===== src/rtl/tagged_msg_pkg.sv =====
// Shared types for the tagged-union message link: tag encoding, the packed
// message layout, per-tag payload length and the receiver state encoding.
package tagged_msg_pkg;

  // Longest payload any tag can carry (TAG_LONG).
  localparam int LONG_BYTES = 8;

  // Payload width of the reference message layout.
  localparam int MSG_PAYLOAD_BYTES = 8;

  typedef enum logic [1:0] {
    TAG_NONE = 2'd0,
    TAG_BYTE = 2'd1,
    TAG_INT  = 2'd2,
    TAG_LONG = 2'd3
  } tag_e;

  typedef struct packed {
    tag_e                             tag;
    logic [8*MSG_PAYLOAD_BYTES-1:0]   payload;
  } msg_t;

  typedef enum logic [1:0] {
    ST_IDLE    = 2'd0,
    ST_PAYLOAD = 2'd1,
    ST_CHECK   = 2'd2,
    ST_HOLD    = 2'd3
  } state_e;

  // Number of payload bytes that follow a tag byte.
  function automatic logic [3:0] payload_len(input tag_e tag);
    case (tag)
      TAG_NONE: payload_len = 4'd0;
      TAG_BYTE: payload_len = 4'd1;
      TAG_INT:  payload_len = 4'd4;
      default:  payload_len = 4'd8;
    endcase
  endfunction

endpackage


===== src/rtl/tagged_msg_err_counter.sv =====
// Saturating counter of dropped frames; advances once per err_pulse cycle
// and sticks at all-ones.
module tagged_msg_err_counter #(
  parameter int ERR_CNT_W = 8
) (
  input  logic                 clk,
  input  logic                 rst_n,
  input  logic                 err_pulse,
  output logic [ERR_CNT_W-1:0] count
);

  // Count dropped frames, holding at the maximum value.
  // NOTE: sequential state uses non-blocking assignments so every flop samples pre-edge values.
  always_ff @(posedge clk or negedge rst_n) begin
    if (!rst_n) begin
      count <= '0;
    end else if (err_pulse && (count != '1)) begin
      count <= count + 1'b1;
    end
  end

endmodule


===== src/rtl/tagged_msg_deserializer.sv =====
// Receive side of the tagged-union message link. Rebuilds one packed
// {tag, payload} message from a byte stream, holds it on a valid/ready
// output, and drops/counts malformed frames.
// Optional build macro TAGGED_MSG_CHECKSUM_EN: each frame carries a trailing
// XOR checksum byte that is verified before the message is presented.
module tagged_msg_deserializer
  import tagged_msg_pkg::*;
#(
  parameter int MAX_PAYLOAD_BYTES = 8,
  parameter int ERR_CNT_W         = 8
) (
  input  logic                           clk,
  input  logic                           rst_n,
  input  logic                           in_valid,
  output logic                           in_ready,
  input  logic [7:0]                     in_data,
  output logic                           out_valid,
  input  logic                           out_ready,
  output logic [2+8*MAX_PAYLOAD_BYTES-1:0] out_msg,
  output logic                           err_pulse,
  output logic [ERR_CNT_W-1:0]           err_count
);

`ifdef TAGGED_MSG_CHECKSUM_EN
  localparam bit CSUM_EN = 1'b1;
`else
  localparam bit CSUM_EN = 1'b0;
`endif

  localparam int PW = 8 * MAX_PAYLOAD_BYTES;

  state_e          state_q, state_d;
  tag_e            tag_q, tag_d;
  logic [PW-1:0]   payload_q, payload_d;
  logic [2:0]      idx_q, idx_d;
  logic [7:0]      csum_q, csum_d;
  logic            err_q, err_d;
  logic            accept;
  logic            tag_accept;
  logic            last_byte;

  assign accept     = in_valid && in_ready;
  // A tag byte arrives either in IDLE or in the HOLD handshake cycle.
  assign tag_accept = accept && ((state_q == ST_IDLE) || (state_q == ST_HOLD));
  assign last_byte  = ({1'b0, idx_q} == (payload_len(tag_q) - 4'd1));

  assign out_valid = (state_q == ST_HOLD);
  assign out_msg   = {tag_q, payload_q};
  assign err_pulse = err_q;

  // Input readiness: always open except while a message waits for its consumer.
  always_comb begin
    in_ready = 1'b1;
    if (state_q == ST_HOLD) begin
      in_ready = out_ready;
    end
  end

  // Next-state and datapath updates for frame assembly.
  // NOTE: every always_comb target gets a default first so no latch is inferred.
  always_comb begin
    state_d   = state_q;
    tag_d     = tag_q;
    payload_d = payload_q;
    idx_d     = idx_q;
    csum_d    = csum_q;
    err_d     = 1'b0;

    case (state_q)
      ST_PAYLOAD: begin
        if (accept) begin
          for (int i = 0; i < LONG_BYTES; i++) begin
            if (idx_q == 3'(i)) begin
              payload_d[8*i +: 8] = in_data;
            end
          end
          csum_d = csum_q ^ in_data;
          idx_d  = idx_q + 3'd1;
          if (last_byte) begin
            state_d = CSUM_EN ? ST_CHECK : ST_HOLD;
          end
        end
      end
      ST_CHECK: begin
        if (accept) begin
          if (in_data == csum_q) begin
            state_d = ST_HOLD;
          end else begin
            err_d   = 1'b1;
            state_d = ST_IDLE;
          end
        end
      end
      ST_HOLD: begin
        if (out_ready) begin
          state_d = ST_IDLE;
        end
      end
      default: ;
    endcase

    // Tag byte handling shared by IDLE and the back-to-back HOLD handshake.
    if (tag_accept) begin
      if (in_data[7:2] != 6'd0) begin
        err_d   = 1'b1;
        state_d = ST_IDLE;
      end else begin
        tag_d     = tag_e'(in_data[1:0]);
        payload_d = '0;
        idx_d     = 3'd0;
        csum_d    = in_data;
        if (payload_len(tag_e'(in_data[1:0])) == 4'd0) begin
          state_d = CSUM_EN ? ST_CHECK : ST_HOLD;
        end else begin
          state_d = ST_PAYLOAD;
        end
      end
    end
  end

  // Frame assembly registers; reset discards any partial frame silently.
  always_ff @(posedge clk or negedge rst_n) begin
    if (!rst_n) begin
      state_q   <= ST_IDLE;
      tag_q     <= TAG_NONE;
      payload_q <= '0;
      idx_q     <= 3'd0;
      csum_q    <= 8'd0;
      err_q     <= 1'b0;
    end else begin
      state_q   <= state_d;
      tag_q     <= tag_d;
      payload_q <= payload_d;
      idx_q     <= idx_d;
      csum_q    <= csum_d;
      err_q     <= err_d;
    end
  end

  tagged_msg_err_counter #(
    .ERR_CNT_W (ERR_CNT_W)
  ) u_err_counter (
    .clk       (clk),
    .rst_n     (rst_n),
    .err_pulse (err_q),
    .count     (err_count)
  );

endmodule


===== config.mk =====
export PLATFORM = ihp-sg13g2
export DESIGN_NAME = tagged_msg_deserializer
export DESIGN_NICKNAME = d
export VERILOG_FILES = /design/src/rtl/tagged_msg_pkg.sv /design/src/rtl/tagged_msg_err_counter.sv /design/src/rtl/tagged_msg_deserializer.sv
export SDC_FILE = /design/constraint.sdc
export NUM_CORES = 1
export LEC_CHECK = 0
export ABC_AREA = 1
export BUFFER_PORTS_ARGS = -buffer_cell sg13g2_buf_2
export CAP_MARGIN = 15
export CORE_MARGIN = 17
export CORE_UTILIZATION = 50
export DETAILED_ROUTE_END_ITERATION = 8
export PLACE_DENSITY = 0.79
export SETUP_SLACK_MARGIN = 0.2
export SKIP_CTS_REPAIR_TIMING = 1
export SLEW_MARGIN = 10
export SYNTH_ARGS = -nofsm -noshare
export SYNTH_HDL_FRONTEND = slang
export SYNTH_HIERARCHICAL = 1
export SYNTH_SLANG_ARGS = --single-unit

===== constraint.sdc =====
create_clock -name clk -period 1.4 [get_ports clk]
set_clock_uncertainty 0.2 [all_clocks]
set_input_delay 0.14 -clock clk [delete_from_list [all_inputs] [get_ports clk]]
set_output_delay 0.14 -clock clk [all_outputs]
set_load 0.1 [all_outputs]

==> results.toml, run 1 <==
[run_status]
status = "complete, but fails checks"
violations = "hold timing, fanout limit, setup timing"

[clock_network]
cts-buffers-inserted = 17
path_clk_slew_ns = 0.04
ctsHtreeMaxLevel = 4
clock_path_buffers = 2
clk-insertion-delay-late_ns = 0.35
cts_root_buffer = "buf_4"
cts_tree = "built"
cts_sinks = 88

[sta]
max_freq_mhz = 699
tns_ns = -0.0844
worst_slack_ns = -0.0315
whs_ns = -0.0665
finalHoldViolCount = 1
drv_fanout = 1
final.min_clock_period_ns = 1.43
relSlewSlack_pct = 89.4
setup-violations-final = 6
rsz0062_at_grt = "yes"
drv_slew = 0
worstMarginPinSlew_ns = 0.265
fin_crit_sh_pct = 102

[global_routing]
grt_pass1_wl_um = 23600
grt_overflow = 0
antenna_found_initial = 0
grtUsageTotal_pct = 8.53
grt_max_degree = 17
grt_pass1_vias = 3670

[critical_path]
crit_slowest_cell = "dfrbpq_2"
crit_top_cell = "nand2_2"
endpoint_kind = "register"
max_stage_delay_ns = 0.21
cp.required_ns = 1.40
path_cells = "buf_1 -> nand2_2 -> inv_8 -> nand2b_2 -> nand2_2 -> nor2b_2 -> nand2_2 -> buf_4 -> buf_4 -> o21ai_1 -> a21oi_1"
worst-path-buf-inv = 4
worstPathArrival_ns = 1.43
cp_top_family = "buffers and inverters"
cp_max_fo = 8
criticalPathCategory = "reg -> reg"
cp-start-kind = "register"

[layout]
syn2layout_area_growth_pct = 32.0
n_antenna_cell = 0
final_cell_mix = "buf_2, inv_1, dfrbpq_1"
stdcell_count = 662
utilization_pct = 69.0
mostFrequentLayoutCell = "buf_2"
drive_gt1_share_pct = 29.3
final_nets = 661

[yosys]
synth_compound_area_share_pct = 18.2
syn_nets = 470
netlist_area_um2 = 7470
ys_seq_area_share_pct = 57.7
avgSynthCellArea_um2 = 16.3
synth_cell_types = 23
yosys_warnings = 4
netlist_instances = 458
synth_comb_area_leader = "compound AO/OA/AOI/OAI gates"
synth_mux_area_share_pct = 0
synth.area.top_cells = "dfrbpq_1, o21ai_1, a21oi_1"
synth.ff_latch_count = 88
synth_top_area_share_pct = 57.7
synthXorXnorAreaFrac_pct = 2.53
yosys.area_share.simple_pct = 11.4
yosysTopAreaCell = "dfrbpq_1"

[routing]
post-route-drc-count = 0
dr_total_vias = 3960
wl_metal4_um = 1250
firstDrtPassIters = 4
drt-total-wl_um = 16900
drt_iter0_drc = 233
avgRoutedWirePerCell_um = 25.5
drtAntennaViolNets = 0
vias_per_cell = 5.98
drt-metal2-wl_um = 8690
wl_metal3_um = 6950

[power_and_ir_drop]
ir_drop_v = 0.0221
finalPower_mw = 12.2
powerDensity_nw_per_um2 = 1230
p_leak_nw = 361

[floorplan]
coreArea_um2 = 14300
rows = 31
ioPinCount = 89
die_x_um = 156
num_tap_cells = 0
die_h_um = 156
initial_core_util_pct = 52.3
die_area_um2 = 24400

[run]
maxCapViolations = 0

[place]
dp_slack_ns = 0.0225
hpwl_um = 11800
numPortBuffers = 88
gp_congestion = 0.484
dp_cells = 589

[hold_path]
hold_class = "in -> reg"
==> final timing paths <==
kind	start	end	slack, ns	cells after the start
worst max-delay path	state_q[0]	payload_q[35]	-0.03	11
min in group asynchronous	rst_n	payload_q[12]	0.21	2
max in group asynchronous	rst_n	payload_q[35]	0.37	4
worst min register to register	payload_q[47]	payload_q[47]	0.09	2
worst min-delay path	out_ready	state_q[1]	-0.07	5
worst max register to register	state_q[0]	payload_q[35]	-0.03	11
==> synthesized netlist by cell type (all sizes together) <==
cell type / number
nand4: 2
dfrbpq: 88
nand3b: 1
nor3: 5
xor2: 2
nor2b: 5
o21ai: 71
nand3: 9
a221oi: 6
nor2: 26
inv: 85
xnor2: 11
buf: 25
nand2: 51
a21oi: 69
nand2b: 2
==> power by group <==
group | internal (mW) | switching, mW
registers | 4.78 | 0.447
clock network | 0.936 | 0.669
logic | 1.21 | 4.12
==> cell type report <==
type	instances	area (um2)
inverter	85	492
sequential	88	4330
clock inverter	8	43.5
multi-input combinational	260	2460
fill	637	4430
clock buffer	24	443
timing repair buffer	197	2090
==> worst register-to-register path, delay by kind of cell (launching register included) <==
family	cells	stage delay (ns)
buffers and inverters	4	0.39
AND/OR/NAND/NOR	5	0.30
flip-flops	1	0.21
AO/OA/AOI/OAI	2	0.18
==> stage by stage <==
stage          area (um2)  hold WS (ns)
2_1_floorplan        7540        0.0370
6_report             9860       -0.0665
3_3_place_gp         8580        0.0760
5_1_grt              9860       -0.0857
3_5_place_dp         8580        0.0794
4_1_cts              9070        -0.201
==> cells by family (layout without fill, tap and decap cells) <==
| family | Yosys count | after routing |
|---|---|---|
| AOI/OAI and AO/OA | 146 | 146 |
| buffers and inverters | 110 | 314 |
| DFF | 88 | 88 |
| and+or+nand+nor | 101 | 101 |
| xor gates and xnor gates | 13 | 13 |
==> routing by layer <==
metal / global-route usage, % / up-vias / share of wire (%)
Metal5: 0 / - / 0
Metal4: 0.242 / 0 / 7.4
Metal3: 13.2 / 208 / 41
Metal2: 21.6 / 1805 / 51
Metal1: - / 1947 / -
==> sequential cells by signal, indices dropped and copies added, names as in the netlist <==
signal and cells:
tag_q 2, state_q 2, idx_q 3, u_err_counter/count 8, csum_q 8, err_pulse 1, payload_q 64
Note: power is estimated with default switching activity, not from simulation.
==> run 2, diff against run 1 <==
--- a/config.mk
+++ b/config.mk
@@ -6,12 +6,12 @@
 export NUM_CORES = 1
 export LEC_CHECK = 0
 export ABC_AREA = 1
-export BUFFER_PORTS_ARGS = -buffer_cell sg13g2_buf_2
+export BUFFER_PORTS_ARGS = -buffer_cell sg13g2_buf_4
 export CAP_MARGIN = 15
 export CORE_MARGIN = 17
 export CORE_UTILIZATION = 50
 export DETAILED_ROUTE_END_ITERATION = 8
-export PLACE_DENSITY = 0.79
+export PLACE_DENSITY = 0.75
 export SETUP_SLACK_MARGIN = 0.2
 export SKIP_CTS_REPAIR_TIMING = 1
 export SLEW_MARGIN = 10
==> run 2 against run 1 <==
Effect of this change:
- the flow still finishes with violations (hold timing, fanout limit, setup timing)
- cell count up 1.4%
- critical path depth unchanged
- clock power about the same
- via count up 1.5%
- design area up 6.2%
- non-clock buffer count up 9
- utilization up 4.3 points
- register-to-register slack about the same
- largest cell class unchanged
==> results.toml, run 2 (synthesis gave the netlist of run 1 again) <==
[place]
dp_cells = 592
hpwl_um = 12100
numPortBuffers = 88
gp_congestion = 0.483

[run]
maxCapViolations = 0

[critical_path]
cp-start-kind = "register"
max_stage_delay_ns = 0.20
reg2reg_slack_ns = -0.03
crit_top_cell = "nand2_2"
cp.required_ns = 1.41
endpoint_kind = "register"
path_cells = "buf_1 -> nand2_2 -> inv_8 -> nand2b_2 -> nand2_2 -> nor2b_2 -> nand2_2 -> buf_8 -> inv_4 -> o21ai_1 -> xor2_1"
crit_slowest_cell = "dfrbpq_2"
cp_max_fo = 4
worstPathArrival_ns = 1.44
criticalPathCategory = "reg -> reg"

[power_and_ir_drop]
ir_drop_v = 0.0180
powerDensity_nw_per_um2 = 1220
finalPower_mw = 12.7
p_leak_nw = 343

[clock_network]
cts_sinks = 88
cts-buffers-inserted = 17
clk-insertion-delay-late_ns = 0.34
ctsHtreeMaxLevel = 4
cts_root_buffer = "buf_4"
clock_path_buffers = 2
path_clk_slew_ns = 0.04
cts_tree = "built"

[layout]
final_cell_mix = "buf_4, inv_1, buf_1, dfrbpq_1, o21ai_1"
largest_register = "payload_q"
stdcell_count = 671
syn2layout_area_growth_pct = 40.2
largest_reg_flops = 64
final_nets = 670
drive_gt1_share_pct = 30.0
reg.largest.list = "payload_q x64, csum_q x8, u_err_counter/count x8"
mostFrequentLayoutCell = "buf_4"
regArea_um2 = 4330
multi_input_area_um2 = 2490
n_antenna_cell = 0
fillers = 573

[sta]
drv_slew = 0
rsz0062_at_grt = "yes"
setup-violations-final = 4
fin_crit_sh_pct = 102
whs_ns = -0.127
final.min_clock_period_ns = 1.43
finalHoldViolCount = 3
relSlewSlack_pct = 89.1
drv_fanout = 1
worstMarginPinSlew_ns = 0.272
worst_slack_ns = -0.0291
max_freq_mhz = 700

[global_routing]
grt_pass1_wl_um = 24300
grtUsageTotal_pct = 8.86
grt_max_degree = 17
antenna_found_initial = 0
grt_pass1_vias = 3546
grt_use_metal3_pct = 13.9
grt_overflow = 0
grt-busiest-layer = "Metal2"
metal2_usage_pct = 22.3
grtUsagemetal4_pct = 0.112

[floorplan]
die_area_um2 = 24400
die_h_um = 156
ioPinCount = 89
coreArea_um2 = 14300
die_x_um = 156
rows = 31
num_tap_cells = 0
initial_core_util_pct = 52.3

[hold_path]
hold_class = "in -> reg"

[run_status]
violations = "hold timing, fanout limit, setup timing"
status = "complete, but fails checks"

[routing]
drt_iter0_drc = 259
firstDrtPassIters = 5
post-route-drc-count = 0
dr_total_vias = 4018
drt-total-wl_um = 17600
vias_per_cell = 5.99
drtAntennaViolNets = 0
avgRoutedWirePerCell_um = 26.3
run 2: where the power goes:
part	switching [mW]	internal, mW	total [mW]
Sequential	0.482	4.79	5.27
Combinational	4.19	1.67	5.86
Clock	0.676	0.935	1.61
run 2: final cells by class:
cell class | count | area share, %
flip-flops and latches | 88 | 41.3
repair buffers | 206 | 25.5
multi-input cells | 260 | 23.8
inverters | 85 | 4.69
clock buffers | 24 | 4.23
clock inverters | 8 | 0.416
run 2: worst paths after layout:
check | cells after the start | end | start
setup / recovery | 11 | csum_q[0] | state_q[0]
hold / removal | 3 | csum_q[3] | in_data[3]
setup reg to reg | 11 | csum_q[0] | state_q[0]
hold reg to reg | 2 | payload_q[47] | payload_q[47]
max in group asynchronous | 5 | u_err_counter/count[0] | rst_n
min in group asynchronous | 2 | payload_q[45] | rst_n
run 2: stage by stage:
| stage | util (%) | setup TNS (ns) | instance area [um2] | setup WS (ns) | hold WS [ns] |
|---|---|---|---|---|---|
| 5_1_grt | 73.3 | -1.89 | 10500 | -0.105 | -0.132 |
| 3_3_place_gp | 63.6 | 0 | 9080 | 0.0674 | 0.0814 |
| 4_1_cts | 67.0 | 0 | 9570 | 0.00408 | -0.226 |
| 3_5_place_dp | 63.6 | 0 | 9090 | 0.0472 | 0.0801 |
| 6_report | 73.3 | -0.0979 | 10500 | -0.0291 | -0.127 |
| 2_1_floorplan | - | -27.08 | 7540 | -0.375 | 0.0370 |
run 2: metal layers:
layer | part of all wire [%] | up-vias | routed length [um]
Metal4 | 5.6 | 2 | 980
Metal2 | 53 | 1873 | 9370
Metal5 | 0.017 | - | 3
Metal3 | 41 | 171 | 7290
Metal1 | - | 1972 | -
run 2: worst max-delay path: cells and delay by family, from the launching register on:
kind                      cells  cell delay, ns
DFF                           1            0.20
xor gates and xnor gates      1            0.15
AOI/OAI and AO/OA             1            0.15
buffers and inverters         4            0.27
and+or+nand+nor               5            0.32
==> run 3, diff against run 2 <==
--- a/config.mk
+++ b/config.mk
@@ -5,7 +5,6 @@
 export SDC_FILE = /design/constraint.sdc
 export NUM_CORES = 1
 export LEC_CHECK = 0
-export ABC_AREA = 1
 export BUFFER_PORTS_ARGS = -buffer_cell sg13g2_buf_4
 export CAP_MARGIN = 15
 export CORE_MARGIN = 17
==> run 3 against run 2 <==
Effect of this change:
- critical path depth down 2
- combinational power up 4.9%
- cell count down 4.5%
- hold slack better by 0.14 ns
- routed wire length down 0.18%
- critical endpoint is now payload_q[52]
- register-to-register slack better by 0.06 ns
- via count down 3.1%
- first-iteration DRC count down 1.5%
- the run ends with fanout limit unresolved
- non-clock buffer count down 10
==> results.toml, run 3 <==
[yosys]
synth.area.top_cells = "dfrbpq_1, nand2b_1, a21oi_1"
avgSynthCellArea_um2 = 17.6
synth_cell_types = 31
synth.ff_latch_count = 88
netlist_area_um2 = 7770
synth_ff_type = "dfrbpq_1"
syn_nets = 453
synth_top_area_share_pct = 55.5
ys_top_cells_by_count = "dfrbpq_1, nand2_1, nand2b_1"
ys_seq_area_share_pct = 55.5
netlist_instances = 441
yosysTopAreaCell = "dfrbpq_1"
yosys_warnings = 4
yosysMostFrequentCell = "dfrbpq_1"

[layout]
largest_register = "payload_q"
fillers = 628
largest_reg_flops = 64
reg.largest.list = "payload_q x64, csum_q x8, u_err_counter/count x8"
final_cell_mix = "buf_4, dfrbpq_1, nand2b_1"
final_nets = 640
n_antenna_cell = 0
drive_gt1_share_pct = 40.1
mostFrequentLayoutCell = "buf_4"
stdcell_count = 641
syn2layout_area_growth_pct = 40.1

[floorplan]
rows = 32
coreArea_um2 = 15000
num_tap_cells = 0
ioPinCount = 89
die_h_um = 159
die_x_um = 159
initial_core_util_pct = 51.7
die_area_um2 = 25200

[critical_path]
endpoint_kind = "register"
cp-start-kind = "register"
criticalPathCategory = "reg -> reg"
cp_max_fo = 8
worstPathArrival_ns = 1.40
cp.required_ns = 1.42

[routing]
drt_iter0_drc = 255
vias_per_cell = 6.07
dr_total_vias = 3894
drt-total-wl_um = 17600
drtAntennaViolNets = 0
avgRoutedWirePerCell_um = 27.5
post-route-drc-count = 0
firstDrtPassIters = 4

[power_and_ir_drop]
powerDensity_nw_per_um2 = 1220
ir_drop_v = 0.0169
p_leak_nw = 366

[global_routing]
grt_overflow = 0
grtUsageTotal_pct = 8.84
grt_max_degree = 17
antenna_found_initial = 0
grt_pass1_wl_um = 25500
grt_pass1_vias = 3676

[run]
maxCapViolations = 0

[sta]
whs_ns = 0.0175
fin_crit_sh_pct = 98.1
max_freq_mhz = 728
worstMarginPinSlew_ns = 0.269
setup-violations-final = 0
drv_slew = 0
rsz0062_at_grt = "yes"
finalHoldViolCount = 0
drv_fanout = 1
final.min_clock_period_ns = 1.37
tns_ns = 0
relSlewSlack_pct = 89.3

[clock_network]
clock_path_buffers = 2
cts_tree = "built"
clk-insertion-delay-late_ns = 0.34
cts_sinks = 88
cts-buffers-inserted = 17
ctsHtreeMaxLevel = 4
path_clk_slew_ns = 0.04
cts_root_buffer = "buf_4"

[place]
hpwl_um = 12300
numPortBuffers = 88
dp_cells = 570
gp_congestion = 0.493

[run_status]
status = "complete, but fails checks"
violations = "fanout limit"

[hold_path]
hold_class = "in -> reg"
## run 3: cells by family after synthesis
| kind of cell | after synthesis | synth area share (%) |
|---|---|---|
| mux | 5 | 1.17 |
| flops | 88 | 55.5 |
| buf+inv | 43 | 6.75 |
| xor+xnor | 19 | 3.55 |
| compound gates | 85 | 10.1 |
| simple gates | 201 | 23.0 |
## run 3: worst max-delay path, cell delays in order (launching register included)
cell,delay [ns]
dfrbpq_2,0.21
nand3b_1,0.12
buf_4,0.11
buf_16,0.08
buf_1,0.08
nor3_2,0.12
buf_2,0.12
buf_8,0.08
nand2b_1,0.08
a21oi_2,0.05
## run 3: per-layer routing
layer	track usage, %	wire (um)
Metal3	12.7	7150
Metal2	23.5	9360
Metal5	0	4
Metal4	0.535	1090
## run 3: final timing paths
check                             start             to  slack, ns  cells after the start
min in group asynchronous         rst_n  payload_q[44]       0.19                      2
hold / removal               in_data[2]  payload_q[42]       0.02                      4
setup reg to reg             state_q[1]  payload_q[52]       0.03                      9
setup / recovery             state_q[1]  payload_q[52]       0.03                      9
hold reg to reg            payload_q[0]   payload_q[0]       0.11                      2
max in group asynchronous         rst_n      csum_q[5]       0.44                      4
## run 3: layout make-up
type                    instances  area (um2)  share of cell area [%]
repair buffers                196        2730                    25.0
clock inverters                 8        43.5                   0.400
multi-input cells             310        3260                    29.9
inverters                      15        94.3                   0.866
clock buffers                  24         443                    4.07
flip-flops and latches         88        4330                    39.8
## run 3: where the power goes
| group | internal (mW) | switching [mW] |
|---|---|---|
| clock | 0.936 | 0.669 |
| combinational | 1.91 | 4.24 |
| sequential | 4.94 | 0.552 |
| total | 7.79 | 5.46 |
## run 3: stage by stage
step | setup WS [ns] | power, mW | util [%] | cell area [um2]
final | 0.0260 | 13.3 | 72.4 | 10900
after global routing | -0.0510 | 13.7 | 72.4 | 10900
after CTS | 0.0330 | 12.9 | 65.9 | 9900
after detailed placement | -0.0690 | 11.3 | 62.6 | 9420
after global placement | -0.0337 | 11.2 | 62.6 | 9420
after floorplan | -0.159 | 9.67 | - | 7950
